File: config.mk
export PLATFORM = ihp-sg13g2
export DESIGN_NAME = alu_issue_queue
export DESIGN_NICKNAME = d
export VERILOG_FILES = /design/src/rtl/alu_issue_queue_pkg.sv /design/src/rtl/alu_issue_queue_fifo.sv /design/src/rtl/alu_issue_queue.sv
export SDC_FILE = /design/constraint.sdc
export NUM_CORES = 1
export LEC_CHECK = 0
export BUFFER_PORTS_ARGS = -buffer_cell sg13g2_buf_2
export CAP_MARGIN = 20
export CORE_ASPECT_RATIO = 0.8
export CORE_MARGIN = 30
export CORE_UTILIZATION = 40
export CTS_CLUSTER_DIAMETER = 60
export DETAILED_ROUTE_END_ITERATION = 8
export GPL_TIMING_DRIVEN = 1
export HOLD_SLACK_MARGIN = 0.06
export PLACE_DENSITY = 0.68
export SYNTH_ARGS = -nofsm -noshare
export SYNTH_HDL_FRONTEND = slang
export SYNTH_SLANG_ARGS = --single-unit
File: constraint.sdc
create_clock -name clock -period 3 [get_ports clock]
set_input_delay 0.3 -clock clock [delete_from_list [all_inputs] [get_ports clock]]
set_output_delay 0.3 -clock clock [all_outputs]
set_load 0.03 [all_outputs]
File: src/rtl/alu_issue_queue_pkg.sv
// Shared definitions for the ALU issue queue: instruction layout, opcodes and
// issue FSM state encodings.
package alu_issue_queue_pkg;

    // Instruction word is {op[1:0], A[7:0], B[7:0]}.
    localparam int INSTR_W = 18;
    localparam int OP_HI   = 17;
    localparam int OP_LO   = 16;

    typedef logic [1:0] op_t;

    typedef enum logic [1:0] {
        OP_ADD = 2'b00,
        OP_AND = 2'b01,
        OP_XOR = 2'b10,
        OP_MUL = 2'b11
    } op_e;

    typedef enum logic [1:0] {
        ST_IDLE = 2'b00,
        ST_HOLD = 2'b01,
        ST_DONE = 2'b10
    } issue_state_e;

    // Opcode field of an instruction word.
    function automatic op_t instr_op(input logic [INSTR_W-1:0] instr);
        return instr[OP_HI:OP_LO];
    endfunction

    // True when the instruction needs the multi-cycle multiplier.
    function automatic logic is_mul(input logic [INSTR_W-1:0] instr);
        return (instr[OP_HI:OP_LO] == OP_MUL);
    endfunction

endpackage

File: src/rtl/alu_issue_queue_fifo.sv
// Circular instruction buffer feeding the issue FSM. A flush empties the buffer
// and discards any word pushed in the same cycle; a pop is also suppressed.
module instr_fifo
    import alu_issue_queue_pkg::*;
#(
    parameter int DEPTH = 4
) (
    input  logic                     clock,
    input  logic                     reset_n,
    input  logic                     push_i,
    input  logic                     pop_i,
    input  logic                     flush_i,
    input  logic [INSTR_W-1:0]       wdata_i,
    output logic [INSTR_W-1:0]       rdata_o,
    output logic                     full_o,
    output logic                     empty_o,
    output logic [$clog2(DEPTH):0]   count_o
);

    localparam int PTR_W = $clog2(DEPTH);

    logic [INSTR_W-1:0] mem_q [DEPTH];
    logic [PTR_W-1:0]   wr_ptr_q, wr_ptr_d;
    logic [PTR_W-1:0]   rd_ptr_q, rd_ptr_d;
    logic [PTR_W:0]     count_q, count_d;
    logic               do_push_s;
    logic               do_pop_s;

    assign full_o    = (count_q == (PTR_W+1)'(DEPTH));
    assign empty_o   = (count_q == (PTR_W+1)'(0));
    assign do_push_s = push_i & ~full_o & ~flush_i;
    assign do_pop_s  = pop_i & ~empty_o & ~flush_i;
    assign rdata_o   = mem_q[rd_ptr_q];
    assign count_o   = count_q;

    // Next pointer and occupancy values; pointers wrap naturally at DEPTH.
    always_comb begin
        wr_ptr_d = wr_ptr_q;
        rd_ptr_d = rd_ptr_q;
        count_d  = count_q;
        if (flush_i) begin
            wr_ptr_d = PTR_W'(0);
            rd_ptr_d = PTR_W'(0);
            count_d  = (PTR_W+1)'(0);
        end else begin
            if (do_push_s) begin
                wr_ptr_d = wr_ptr_q + PTR_W'(1);
            end else begin
                wr_ptr_d = wr_ptr_q;
            end
            if (do_pop_s) begin
                rd_ptr_d = rd_ptr_q + PTR_W'(1);
            end else begin
                rd_ptr_d = rd_ptr_q;
            end
            case ({do_push_s, do_pop_s})
                2'b10:   count_d = count_q + (PTR_W+1)'(1);
                2'b01:   count_d = count_q - (PTR_W+1)'(1);
                default: count_d = count_q;
            endcase
        end
    end

    // Pointer and occupancy registers.
    always_ff @(posedge clock or negedge reset_n) begin
        if (!reset_n) begin
            wr_ptr_q <= PTR_W'(0);
            rd_ptr_q <= PTR_W'(0);
            count_q  <= (PTR_W+1)'(0);
        end else begin
            wr_ptr_q <= wr_ptr_d;
            rd_ptr_q <= rd_ptr_d;
            count_q  <= count_d;
        end
    end

    // Storage array; cleared on reset so the head never presents X.
    always_ff @(posedge clock or negedge reset_n) begin
        if (!reset_n) begin
            for (int i = 0; i < DEPTH; i++) begin
                mem_q[i] <= INSTR_W'(0);
            end
        end else if (do_push_s) begin
            mem_q[wr_ptr_q] <= wdata_i;
        end
    end

endmodule

File: src/rtl/alu_issue_queue.sv
// Issue queue in front of the 8-bit ALU: buffers instructions and presents one
// at a time, holding it for its op-dependent latency and flagging completion.
module alu_issue_queue
    import alu_issue_queue_pkg::*;
#(
    parameter int DEPTH       = 4,
    parameter int ALU_CYCLES  = 1,
    parameter int MULT_CYCLES = 9,
    parameter int CNT_W       = 4
) (
    input  logic                     clock,
    input  logic                     reset_n,
    input  logic [INSTR_W-1:0]       in_instr,
    input  logic                     in_valid,
    output logic                     in_ready,
    input  logic                     flush,
    output logic [INSTR_W-1:0]       alu_instr,
    output logic                     alu_check,
    output logic                     busy,
    output logic                     res_valid,
    output logic [1:0]               res_op,
    output logic [$clog2(DEPTH):0]   fifo_count
);

    // Counter load values: the op stays in HOLD for (load + 1) cycles.
    localparam logic [CNT_W-1:0] ALU_LOAD = CNT_W'(ALU_CYCLES - 1);
    localparam logic [CNT_W-1:0] MUL_LOAD = CNT_W'(MULT_CYCLES - 1);

    issue_state_e       state_q, state_d;
    logic [CNT_W-1:0]   cnt_q, cnt_d;
    logic [INSTR_W-1:0] alu_instr_q, alu_instr_d;
    logic [INSTR_W-1:0] head_s;
    logic               alu_check_q, alu_check_d;
    logic               res_valid_q, res_valid_d;
    logic [1:0]         res_op_q, res_op_d;
    logic               busy_q, busy_d;
    logic               full_s, empty_s;
    logic               push_s, pop_s, can_pop_s;

    // in_ready depends only on the registered occupancy: no pop credit when full.
    assign in_ready  = ~full_s;
    assign push_s    = in_valid & ~full_s;
    assign can_pop_s = ~empty_s & ~flush;
    assign busy_d    = (state_d != ST_IDLE);

    instr_fifo #(
        .DEPTH   (DEPTH)
    ) u_fifo (
        .clock   (clock),
        .reset_n (reset_n),
        .push_i  (push_s),
        .pop_i   (pop_s),
        .flush_i (flush),
        .wdata_i (in_instr),
        .rdata_o (head_s),
        .full_o  (full_s),
        .empty_o (empty_s),
        .count_o (fifo_count)
    );

    // Issue FSM: pop from IDLE or DONE, hold the word in HOLD, pulse result in DONE.
    always_comb begin
        state_d     = state_q;
        cnt_d       = cnt_q;
        alu_instr_d = alu_instr_q;
        alu_check_d = 1'b0;
        res_valid_d = 1'b0;
        res_op_d    = 2'b00;
        pop_s       = 1'b0;
        case (state_q)
            ST_IDLE, ST_DONE: begin
                if (can_pop_s) begin
                    pop_s       = 1'b1;
                    alu_instr_d = head_s;
                    cnt_d       = is_mul(head_s) ? MUL_LOAD : ALU_LOAD;
                    alu_check_d = is_mul(head_s);
                    state_d     = ST_HOLD;
                end else begin
                    state_d     = ST_IDLE;
                end
            end
            ST_HOLD: begin
                if (cnt_q == CNT_W'(0)) begin
                    state_d     = ST_DONE;
                    res_valid_d = 1'b1;
                    res_op_d    = instr_op(alu_instr_q);
                end else begin
                    cnt_d       = cnt_q - CNT_W'(1);
                end
            end
            default: begin
                state_d = ST_IDLE;
            end
        endcase
    end

    // FSM state and registered outputs; reset aborts any op in flight.
    always_ff @(posedge clock or negedge reset_n) begin
        if (!reset_n) begin
            state_q     <= ST_IDLE;
            cnt_q       <= CNT_W'(0);
            alu_instr_q <= INSTR_W'(0);
            alu_check_q <= 1'b0;
            res_valid_q <= 1'b0;
            res_op_q    <= 2'b00;
            busy_q      <= 1'b0;
        end else begin
            state_q     <= state_d;
            cnt_q       <= cnt_d;
            alu_instr_q <= alu_instr_d;
            alu_check_q <= alu_check_d;
            res_valid_q <= res_valid_d;
            res_op_q    <= res_op_d;
            busy_q      <= busy_d;
        end
    end

    assign alu_instr = alu_instr_q;
    assign alu_check = alu_check_q;
    assign res_valid = res_valid_q;
    assign res_op    = res_op_q;
    assign busy      = busy_q;

endmodule
**Yosys cells after proc, flatten, opt, wreduce, memory -nomap -nowiden**

Cells that the tools add are included.

- Register bits after elaboration: 108
- Input port bits: 22
- Output and inout bits: 27
- Word-level logic and storage cells: 80

- Add/subtract/negate cells: 5
- Magnitude comparators: 3
- Equality and inequality tests: 8
- Muxes and demuxes: 27
- Bitwise logic cells: 11
- Reductions and logical operators: 12

Operators with widths:

| operator | count |
|---|---|
| $bwmux W72 | 1 |
| $mux W18 | 3 |
| $bmux W18 S2 | 1 |
| $demux W18 S2 | 1 |
| $mux W2 | 7 |
| $mux W4 | 3 |
| $pmux W4 S2 | 1 |
| $reduce_bool A2 Y1 | 4 |
| $mux W1 | 7 |
| $and A1 B1 Y1 | 6 |
| $eq A2 B2 Y1 const B | 3 |
| $ge A3 B3 Y1 const B | 2 |
| $not A2 Y3 | 2 |
| $pmux W3 S2 | 1 |
| $add A2 B1 Y2 const B | 2 |
| $eq A2 B1 Y1 const B | 2 |
| $logic_not A4 Y1 | 1 |
| $ne A2 B2 Y1 const B | 2 |
| $pmux W2 S2 | 1 |
| $sub A4 B1 Y4 const B | 1 |
| $add A3 B1 Y3 const B | 1 |
| $eq A3 B3 Y1 const B | 1 |
| $logic_not A3 Y1 | 1 |
| $lt A3 B1 Y1 const B | 1 |
| 9 further kinds | 11 |

**Depth between registers and ports, before layout**

Gate-level depths: netlist of run 1.

- Depth in word-level cells: 10
- Mapped depth: 7
- Mapped depth without buffers: 4

**By module**

From an unflattened synthesis of run 1, not the netlist that was laid out.

- Cell total of the unflattened synthesis: 305
- Area, all modules: 8547.6 um^2

By module, submodules not included:

| module | instances | cells each | area each (um^2) | sequential area each (um^2) |
|---|---|---|---|---|
| instr_fifo | 1 | 229 | 6510.1 | 3870.1 |
| alu_issue_queue | 1 | 76 | 2037.6 | 1371.7 |

**Worst setup path after synthesis of run 1**

Ideal clock, no wire load.

- Kind: register -> register
- Start point: reg u_fifo.count_q[1] (netlist: u_fifo.count_o[1])
- End point: reg alu_instr_q[10] (netlist: alu_instr[10])
- Library setup time: 122 ps
- Arrival time: 1012 ps
- Slack: 1866 ps
- Stages on the path, launching flop included: 6
- Path buffers: 2
- Clock period less this slack: 1134 ps
- Cell sequence: dfrbpq_1 -> buf_8 -> nor3_1 -> nor3_2 -> buf_8 -> mux2_1

- Word-level cells in the longest chain between the ends: 4

Ends and longest elaborated chain:

| what | line | source |
|---|---|---|
| start: declaration | alu_issue_queue_fifo.sv:25 | `logic [PTR_W:0] count_q, count_d;` |
| start signal: assignment | alu_issue_queue_fifo.sv:69 | `count_q <= (PTR_W+1)'(0);` |
| start signal: assignment | alu_issue_queue_fifo.sv:73 | `count_q <= count_d;` |
| $logic_not A3 Y1 | alu_issue_queue_fifo.sv:30 | `assign empty_o = (count_q == (PTR_W+1)'(0));` |
| $not A1 Y1 | alu_issue_queue.sv:43 | `assign can_pop_s = ~empty_s & ~flush;` |
| $and A1 B1 Y1 | alu_issue_queue.sv:43 |  |
| $reduce_and A2 Y1 (no source line) | - |  |
| end signal: assignment | alu_issue_queue.sv:110 | `alu_instr_q <= alu_instr_d;` |
| end: declaration | alu_issue_queue.sv:31 | `logic [INSTR_W-1:0] alu_instr_q, alu_instr_d;` |

Every way passes these cells.
A chain may end at the register's enable or synchronous reset.

**Worst setup path in the final report of run 1**

- Start point: reg u_fifo.count_q[1] (netlist: u_fifo.count_o[1])
- End point: reg u_fifo.mem_q[48] (netlist name)

- Word-level cells in the longest chain between the ends: 5

Ends and longest elaborated chain:

| what | line | source |
|---|---|---|
| $eq A3 B3 Y1 (*) | alu_issue_queue_fifo.sv:29 | `assign full_o = (count_q == (PTR_W+1)'(DEPTH));` |
| $not A1 Y1 (*) | alu_issue_queue_fifo.sv:31, alu_issue_queue.sv:42 |  |
| $and A1 B1 Y1 | alu_issue_queue.sv:42 | `assign push_s = in_valid & ~full_s;` |
| $and A1 B1 Y1 (*) (2 in series) | alu_issue_queue_fifo.sv:31 | `assign do_push_s = push_i & ~full_o & ~flush_i;` |
| end signal: indexed assignment | alu_issue_queue_fifo.sv:84 | `mem_q[wr_ptr_q] <= wdata_i;` |
| end: declaration | alu_issue_queue_fifo.sv:22 | `logic [INSTR_W-1:0] mem_q [DEPTH];` |

Mark *: on every way between the ends. The rest lies on a longest branch, timed or not.

==> out/results.ini, run 1 <==
[synthesis]
synth.net_count = 331
yosys_register_bits = 107
ys_seq_area_share_pct = 60.94
ys_types = 27
netlist_area_mm2 = 0.008602
yosysWarnings = 1
avgSynthCellArea_um2 = 27.84
synthCells = 309

[worst_setup_path]
cp-end-kind = register
worst-path-max-fanout = 6
critPathKind = register to register
critical_path_arrival_ps = 1670
cp.required_ps = 3170
cp-start-kind = register

[floorplanning]
die_w_um = 224.0
core_region_area_mm2 = 0.02104
nWellTaps = 0
dieArea_mm2 = 0.04281
die_h_um = 191.2
io_pins = 49
initial_core_util_pct = 40.89
rows = 34

[routing]
wl_metal2_um = 7146
routed.top_layer = Metal4
ant_nets = 0
drtIter0Drc = 93
vias_per_cell = 6.657
vias = 2676
wl_metal3_um = 6656
drc = 0
drtPass1Iterations = 4
drt-total-wl_um = 13850
avgRoutedWirePerCell_um = 34.45
metal4_wirelength_um = 47

[timing]
max_freq_ghz = 0.6680
maxSlewHeadroom_pct = 80.11
fin_crit_sh_pct = 49.90
tns_ps = 0
drv_fanout = 1
fin_hold_ws_ps = 218.6
setup_viol = 0
finalMaxSlewViolations = 0
grt_setup_unrepaired = no
fin_crit_ps = 1497
fin_skew_ps = 6.191
worst_slack_ps = 1503
tightest_slew_ps = 498.7
finalHoldViolCount = 0

[power_and_ir_drop]
power_density_mw_per_mm2 = 485.4
finalPower_w = 0.004750
p_leak_nw = 776.2
peakVddDrop_uv = 2419

[global_route]
grt_remaining_overflow = 0
antenna_found_initial = 0
grt_pass1_wl_um = 21460
grt_max_degree = 17
grt_pass1_vias = 2988
globalRouteTotalUtil_pct = 4.408

[clocking]
post-cts-setup-buffers = 0
htreeDepth = 4
cts_buffers = 17
cts_tree = done
ctsHoldBuffers = 0
cts_sinks = 107
insertion_delay_ps = 300
cts-root-buf = buf_8
cts_resized = 0
cts_buffer_depth = 2
clk_pin_slew_ps = 30

[status]
violations = fanout limit
status = finished with violations

[finish]
final_cell_mix = dfrbpq_1, mux2_1, buf_2, buf_1, mux4_1
layout.nets = 421
antenna_cells = 0
final_common_cell = dfrbpq_1
area.growth.synth_to_final_pct = 13.75
final_core_util_pct = 46.52
final_layout_size_suffix_gt1_share_pct = 16.92

[place]
port_buffers = 48
dp_hpwl_um = 10510
place_ws_ps = 1299
gp_congestion = 0.4953

[hold_path]
hp-class = input pin to register

[run]
max-cap-violations = 0

-- worst paths after layout --
kind	startpoint	endpoint	slack, ps	cells after the start
worst max-delay path	u_fifo.count_o[1]	u_fifo.mem_q[48]	1500	6
worst min-delay path	in_instr[10]	u_fifo.mem_q[10]	220	2
worst max register to register	u_fifo.count_o[1]	u_fifo.mem_q[48]	1500	6
worst min register to register	alu_instr[16]	res_op[0]	300	1
max in group asynchronous	reset_n	u_fifo.mem_q[43]	1860	5
min in group asynchronous	reset_n	u_fifo.mem_q[33]	230	1
-- layout make-up --
class,instances,area [um^2]
clock buffers,17,749.3
inverters,7,38.10
fillers,1158,11250
flip-flops and latches,107,5242
clock inverters,5,27.22
multi-input cells,176,2988
repair buffers,90,740.3
-- power breakdown --
part           switching, W  internal [W]
Clock              0.000392      0.000803
Combinational      0.000384      0.000481
Sequential         0.000168       0.00252
-- registers in the layout, indices dropped and copies added (netlist names) --
register,cells
alu_check,1
alu_instr,18
busy,1
cnt_q,4
res_op,2
res_valid,1
state_q,1
u_fifo.count_o,3
u_fifo.mem_q,72
u_fifo.rd_ptr_q,2
u_fifo.wr_ptr_q,2
-- critical path, cell delays in order, from the launching register on --
cell,delay [ps]
dfrbpq_1,210
nor2_2,60
a21oi_2,110
nand3_1,370
buf_1,250
buf_1,200
mux2_1,170
-- cell families (layout without fill, tap and decap cells) --
kind of cell	after synthesis	after routing	synth area share, %
flops	107	107	60.94
mux	109	109	27.17
xor+xnor	3	3	0.5062
simple gates	43	43	4.640
buf+inv	26	119	4.324
compound gates	21	21	2.425
-- synthesized netlist by cell type, drive strengths merged --
| library cell | number | area share [%] |
|---|---|---|
| xnor2 | 3 | 0.51 |
| nor2b | 5 | 0.53 |
| nor3 | 3 | 0.40 |
| dfrbpq | 107 | 61 |
| mux2 | 91 | 19 |
| a21o | 3 | 0.44 |
| nand4 | 1 | 0.13 |
| nor2 | 9 | 0.80 |
| nand2 | 3 | 0.25 |
| nand2b | 3 | 0.32 |
| a21oi | 5 | 0.59 |
| o21ai | 12 | 1.3 |
| mux4 | 18 | 8.0 |
| and2 | 3 | 0.32 |
| a22oi | 1 | 0.13 |
| inv | 7 | 0.44 |
| nor4 | 2 | 0.25 |
| buf | 19 | 3.9 |
| nand3 | 7 | 0.74 |
| or2 | 3 | 0.32 |
| and3 | 4 | 0.59 |
-- metrics by stage --
stage | cell area [um^2] | std cells
2_1_floorplan | 8602 | 309
3_5_place_dp | 9009 | 380
6_report | 9785 | 402
5_1_grt | 9785 | 402
4_1_cts | 9785 | 402
3_3_place_gp | 9009 | 380
-- layer usage --
layer | vias to the layer above | track usage (%)
Metal4 | 0 | 0
Metal2 | 1255 | 10.33
Metal3 | 10 | 7.595
Metal5 | - | 0
Metal1 | 1411 | -
Note: power is estimated with default switching activity, not from simulation.
==> inputs of run 2 (changes only) <==
clock period = 1.4 ns   (was 3 ns; I/O delays follow)
==> out/results.ini, run 2 (synthesis results as in run 1) <==
[finish]
largest_reg_flops = 72  ; unchanged
final_cell_mix = dfrbpq_1, mux2_1, buf_2, buf_1
area.growth.synth_to_final_pct = 18.81
antenna_cells = 0  ; unchanged
regMostFlops = u_fifo.mem_q
final_common_cell = dfrbpq_1
multi_input_area_mm2 = 0.002988  ; unchanged
layout.nets = 446  ; +5.9%
ff_latch_area_mm2 = 0.005242  ; unchanged
n_fill_cell = 1117  ; -3.5%
final_core_util_pct = 48.59  ; +2.1 points
finalNonFillerCells = 427  ; +6.2%
final_layout_size_suffix_gt1_share_pct = 19.20  ; +2.3 points

[worst_setup_path]
path_delay_family = simple AND/OR/NAND/NOR gates
worst-path-stages = 5  ; -1
cp-start-kind = register
worst-path-max-fanout = 8  ; +2
critical_path_arrival_ps = 1410  ; -260 ps
slowest_stage = buf_1
crit_path_max_incr_delay_ps = 260  ; -110 ps
cp.required_ps = 1580  ; -1590 ps
r2r_cells = 5  ; -1
cp-end-kind = register
cp_cell_sequence = nor2_2, a21oi_2, nand3_1, buf_1, mux2_1
crit_buf_inv = 1  ; -1
critPathKind = register to register

[floorplanning]
initial_core_util_pct = 40.89  ; unchanged
nWellTaps = 0  ; unchanged
die_h_um = 191.2  ; unchanged
die_w_um = 224.0  ; unchanged
io_pins = 49  ; unchanged
dieArea_mm2 = 0.04281  ; unchanged
core_region_area_mm2 = 0.02104  ; unchanged
rows = 34  ; unchanged

[status]
status = finished with violations
violations = fanout limit

[run]
max-cap-violations = 0  ; unchanged

[routing]
vias = 2782  ; +4.0%
vias_per_cell = 6.515  ; -2.1%
wl_metal3_um = 6672  ; +0.24%
drt-total-wl_um = 14380  ; +3.8%
ant_nets = 0  ; unchanged
drtPass1Iterations = 4  ; unchanged
metal4_wirelength_um = 117  ; +150%
wl_metal2_um = 7592  ; +6.2%
avgRoutedWirePerCell_um = 33.68  ; -2.2%
drtIter0Drc = 99  ; +6.5%
drc = 0  ; unchanged

[power_and_ir_drop]
p_leak_nw = 760.4  ; -2.0%
clockPowerShare_pct = 25.1  ; about the same
peakVddDrop_uv = 7661  ; +220%
p_seq_share_pct = 56.1  ; -0.5 points
comb_power_share_pct = 18.8  ; +0.6 points
netSwitchingPower_w = 0.002059  ; +120%
p_int_w = 0.008211  ; +120%
swShare_pct = 20.05  ; +0.17 points
power_density_mw_per_mm2 = 1005  ; +110%

[timing]
maxSlewHeadroom_pct = 87.86  ; +7.8 points
drv_fanout = 1  ; unchanged
fin_hold_ws_ps = 95.40  ; -123.2 ps
setup_viol = 0  ; unchanged
fin_crit_sh_pct = 87.76  ; +38 points
fin_crit_ps = 1229  ; -268.3 ps
finalHoldViolCount = 0  ; unchanged
finalMaxSlewViolations = 0  ; unchanged
tightest_slew_ps = 304.3  ; -194.4 ps
fin_skew_ps = 1.664  ; -4.526 ps
tns_ps = 0  ; unchanged
max_freq_ghz = 0.8139  ; +22%
grt_setup_unrepaired = no

[place]
gp_congestion = 0.4987  ; +0.69%
port_buffers = 48  ; unchanged
dp_hpwl_um = 10680  ; +1.5%
dpl.cell_count = 387  ; +1.8%

[global_route]
grt_remaining_overflow = 0  ; unchanged
grt_pass1_wl_um = 22050  ; +2.8%
grt_max_degree = 17  ; unchanged
grt_pass1_vias = 3116  ; +4.3%
globalRouteTotalUtil_pct = 4.553  ; +0.15 points
antenna_found_initial = 0  ; unchanged

[clocking]
clk_pin_slew_ps = 30  ; about the same
cts-root-buf = buf_8
cts_buffer_depth = 2  ; unchanged
htreeDepth = 4  ; unchanged
cts_sinks = 107  ; unchanged
cts_buffers = 17  ; unchanged
insertion_delay_ps = 290  ; about the same
cts_tree = done
cts_resized = 0  ; unchanged

[hold_path]
hp-class = input pin to asynchronous set/reset pin

==> run 2: changes by cell type in the layout (fill, tap and decap cells not counted), sizes merged <==
cell         change
dlygate4sd3     +18
buf              +7
==> run 2: area by class of cell <==
class                           count  share of cell area, %
Timing Repair Buffer              115                  11.50
Multi-Input combinational cell    176                  29.24
Inverter                            7                 0.3728
Sequential cell                   107                  51.29
Clock inverter                      5                 0.2663
Clock buffer                       17                  7.332
==> run 2: power by group through the flow <==
| stage | sequential, W | combinational, W | clock, W |
|---|---|---|---|
| CTS | 0.00577 | 0.00196 | 0.00262 |
| global route | 0.00584 | 0.00208 | 0.00271 |
| global placement | 0.00579 | 0.00189 | 0 |
| finish | 0.00576 | 0.00193 | 0.00258 |
| floorplan | 0.00593 | 0.00117 | 0 |
| detailed placement | 0.00580 | 0.00192 | 0 |
==> run 2: path summary, 6_finish.rpt <==
check                                   from               end  slack, ps
max                        u_fifo.count_o[1]   u_fifo.mem_q[4]        170
min                                  reset_n     alu_instr[14]        100
max reg2reg                u_fifo.count_o[1]   u_fifo.mem_q[4]        170
min reg2reg                    alu_instr[17]         res_op[1]        290
max in group asynchronous            reset_n  u_fifo.mem_q[57]        830
min in group clock                     flush         alu_check        100
==> run 2: layer usage <==
layer | vias up | GRT usage [%] | share of wire (%)
Metal4 | 0 | 0 | 0.81
Metal1 | 1460 | - | -
Metal3 | 21 | 7.769 | 46
Metal2 | 1301 | 10.77 | 53
Metal5 | - | 0 | 0
==> run 2: repair_timing <==
| item | CTS | global route |
|---|---|---|
| hold endpoints to repair | 59 | 0 |
| setup buffers | 0 | 0 |
| hold buffers | 18 | 0 |
==> run 2: stage by stage <==
stage | setup slack [ps] | cell area [um^2] | total power [W]
after detailed placement | 184.4 | 9150 | 0.007722
after global placement | 236.0 | 9150 | 0.007679
after floorplan | 265.8 | 8602 | 0.007105
final | 171.3 | 10220 | 0.01027
after CTS | 168.1 | 10220 | 0.01035
after global routing | 68.16 | 10220 | 0.01062
==> inputs of run 3 (changes only) <==
PLACE_DENSITY = 0.71   (was 0.68)
clock period = 1.1 ns   (was 1.4 ns; I/O delays follow)
==> out/results.ini, run 3 (synthesis results as in run 1) <==
[place]
port_buffers = 48  ; unchanged
gp_congestion = 0.4998  ; +0.22%
dp_hpwl_um = 10950  ; +2.6%
place_ws_ps = -18.31  ; -202.7 ps

[floorplanning]
rows = 34  ; unchanged
nWellTaps = 0  ; unchanged
die_w_um = 224.0  ; unchanged
core_region_area_mm2 = 0.02104  ; unchanged
io_pins = 49  ; unchanged
initial_core_util_pct = 40.89  ; unchanged
die_h_um = 191.2  ; unchanged
dieArea_mm2 = 0.04281  ; unchanged

[finish]
final_common_cell = dfrbpq_1
antenna_cells = 0  ; unchanged
area.growth.synth_to_final_pct = 21.87
final_layout_size_suffix_gt1_share_pct = 24.14  ; +4.9 points
regMostFlops = u_fifo.mem_q
final_cell_mix = dfrbpq_1, mux2_1, buf_2, buf_1
layout.nets = 454  ; +1.8%
largest_reg_flops = 72  ; unchanged
n_fill_cell = 1072  ; -4.0%

[timing]
finalHoldViolCount = 0  ; unchanged
maxSlewHeadroom_pct = 88.34  ; +0.47 points
fin_crit_ps = 1039  ; -189.4 ps
worst_slack_ps = 60.71  ; -110.6 ps
max_freq_ghz = 0.9622  ; +18%
fin_skew_ps = 3.725  ; +2.061 ps
setup_viol = 0  ; unchanged
fin_hold_ws_ps = 70.92  ; -24.48 ps
tightest_slew_ps = 292.5  ; -11.82 ps
fin_crit_sh_pct = 94.48  ; +6.7 points
drv_fanout = 1  ; unchanged
finalMaxSlewViolations = 0  ; unchanged

[worst_setup_path]
critical_path_arrival_ps = 1210  ; -200 ps
slowest_stage = and3_2
path_delay_family = simple AND/OR/NAND/NOR gates
crit_buf_inv = 1  ; unchanged
r2r_cells = 5  ; unchanged
worst-path-stages = 5  ; unchanged
r2r_slack_ps = 60  ; -110 ps
cp.required_ps = 1270  ; -310 ps
crit_path_max_incr_delay_ps = 250  ; about the same
cp-start-kind = register
critPathKind = register to register
cp-end-kind = register
cp_cell_sequence = nor2_2, a21oi_2, and3_2, buf_8, mux2_1
worst-path-max-fanout = 7  ; -1
reg2reg_from = u_fifo.count_o[1]
r2r_end = u_fifo.mem_q[58]

[clocking]
cts_sinks = 107  ; unchanged
insertion_delay_ps = 290  ; about the same
cts_tree = done
cts_buffer_depth = 2  ; unchanged
cts-root-buf = buf_8
clk_pin_slew_ps = 30  ; about the same
cts_buffers = 17  ; unchanged
htreeDepth = 4  ; unchanged

[routing]
avgRoutedWirePerCell_um = 32.84  ; -2.5%
routed.top_layer = Metal4
drtPass1Iterations = 4  ; unchanged
vias = 2825  ; +1.5%
drt-total-wl_um = 14290  ; -0.67%
drc = 0  ; unchanged
vias_per_cell = 6.494  ; -0.32%
wl_metal3_um = 6753  ; +1.2%
drtIter0Drc = 135  ; +36%
wl_metal2_um = 7371  ; -2.9%
ant_nets = 0  ; unchanged
metal4_wirelength_um = 160  ; +37%

[global_route]
grt_max_degree = 17  ; unchanged
antenna_found_initial = 0  ; unchanged
grt_pass1_vias = 3163  ; +1.5%
grt_remaining_overflow = 0  ; unchanged
grt_pass1_wl_um = 22330  ; +1.2%
globalRouteTotalUtil_pct = 4.555  ; about the same

[power_and_ir_drop]
p_leak_nw = 755.5  ; -0.65%
peakVddDrop_uv = 12590  ; +64%
power_density_mw_per_mm2 = 1257  ; +25%

[status]
violations = fanout limit
status = finished with violations

[run]
max-cap-violations = 0  ; unchanged

[hold_path]
hp-class = input pin to asynchronous set/reset pin

[run 3: changes by cell type in the layout (fill, tap and decap cells not counted), moves of 3 or more]
cell | before | now
buf_1 | 35 | 24
buf_2 | 55 | 61
buf_4 | 4 | 9
buf_8 | 4 | 11
dfrbpq_1 | 107 | 104
dfrbpq_2 | 0 | 3
[run 3: stage by stage]
step	setup TNS [ps]	instances	instance area, um^2	utilization (%)	total power, W
2_1_floorplan	0	309	8608	-	0.009046
3_3_place_gp	0	392	9355	44.47	0.009870
3_5_place_dp	-125.5	392	9355	44.47	0.009951
4_1_cts	0	432	10430	49.56	0.01329
5_1_grt	-19.18	435	10480	49.84	0.01364
6_report	0	435	10480	49.84	0.01318
[run 3: worst reg2reg max path, stage by stage, from the launching register on]
cell and delay, ps:
dfrbpq_2 220, nor2_2 60, a21oi_2 110, and3_2 250, buf_8 120, mux2_1 160
[run 3: worst max path at each step]
stage / from / endpoint / slack (ps)
2_1_floorplan: u_fifo.count_o[1] / alu_instr[10] / 20
3_3_place_gp: flush / u_fifo.mem_q[69] / 20
3_5_place_dp: flush / u_fifo.mem_q[63] / -20
4_1_cts: u_fifo.count_o[1] / u_fifo.mem_q[22] / 10
5_1_grt: u_fifo.count_o[1] / u_fifo.mem_q[22] / -9
6_report: u_fifo.count_o[1] / u_fifo.mem_q[58] / 60
[run 3: layer usage]
layer   up-vias  GRT usage, %
Metal2     1317         10.69
Metal5        -             0
Metal4        0             0
Metal1     1475             -
Metal3       33         7.840
[run 3: cell type report]
type / instances / area, um^2 / area share (%)
sequential: 107 / 5247 / 50.05
clock buffer: 17 / 749.3 / 7.148
clock inverter: 5 / 27.22 / 0.2596
inverter: 7 / 38.10 / 0.3634
multi-input combinational: 176 / 2988 / 28.50
timing repair buffer: 123 / 1433 / 13.67
[run 3: report_power, final]
part           internal, W  switching (W)
Combinational      0.00147        0.00109
Clock              0.00219        0.00108
Sequential         0.00688       0.000465
[run 3: repair_timing]
action                                  CTS  global route
hold endpoints to repair                 72             0
hold buffers                             18             0
endpoints found under the setup margin    7            29
pin swaps                                 0             4
resized for setup                         1             4
setup buffers                             0             3
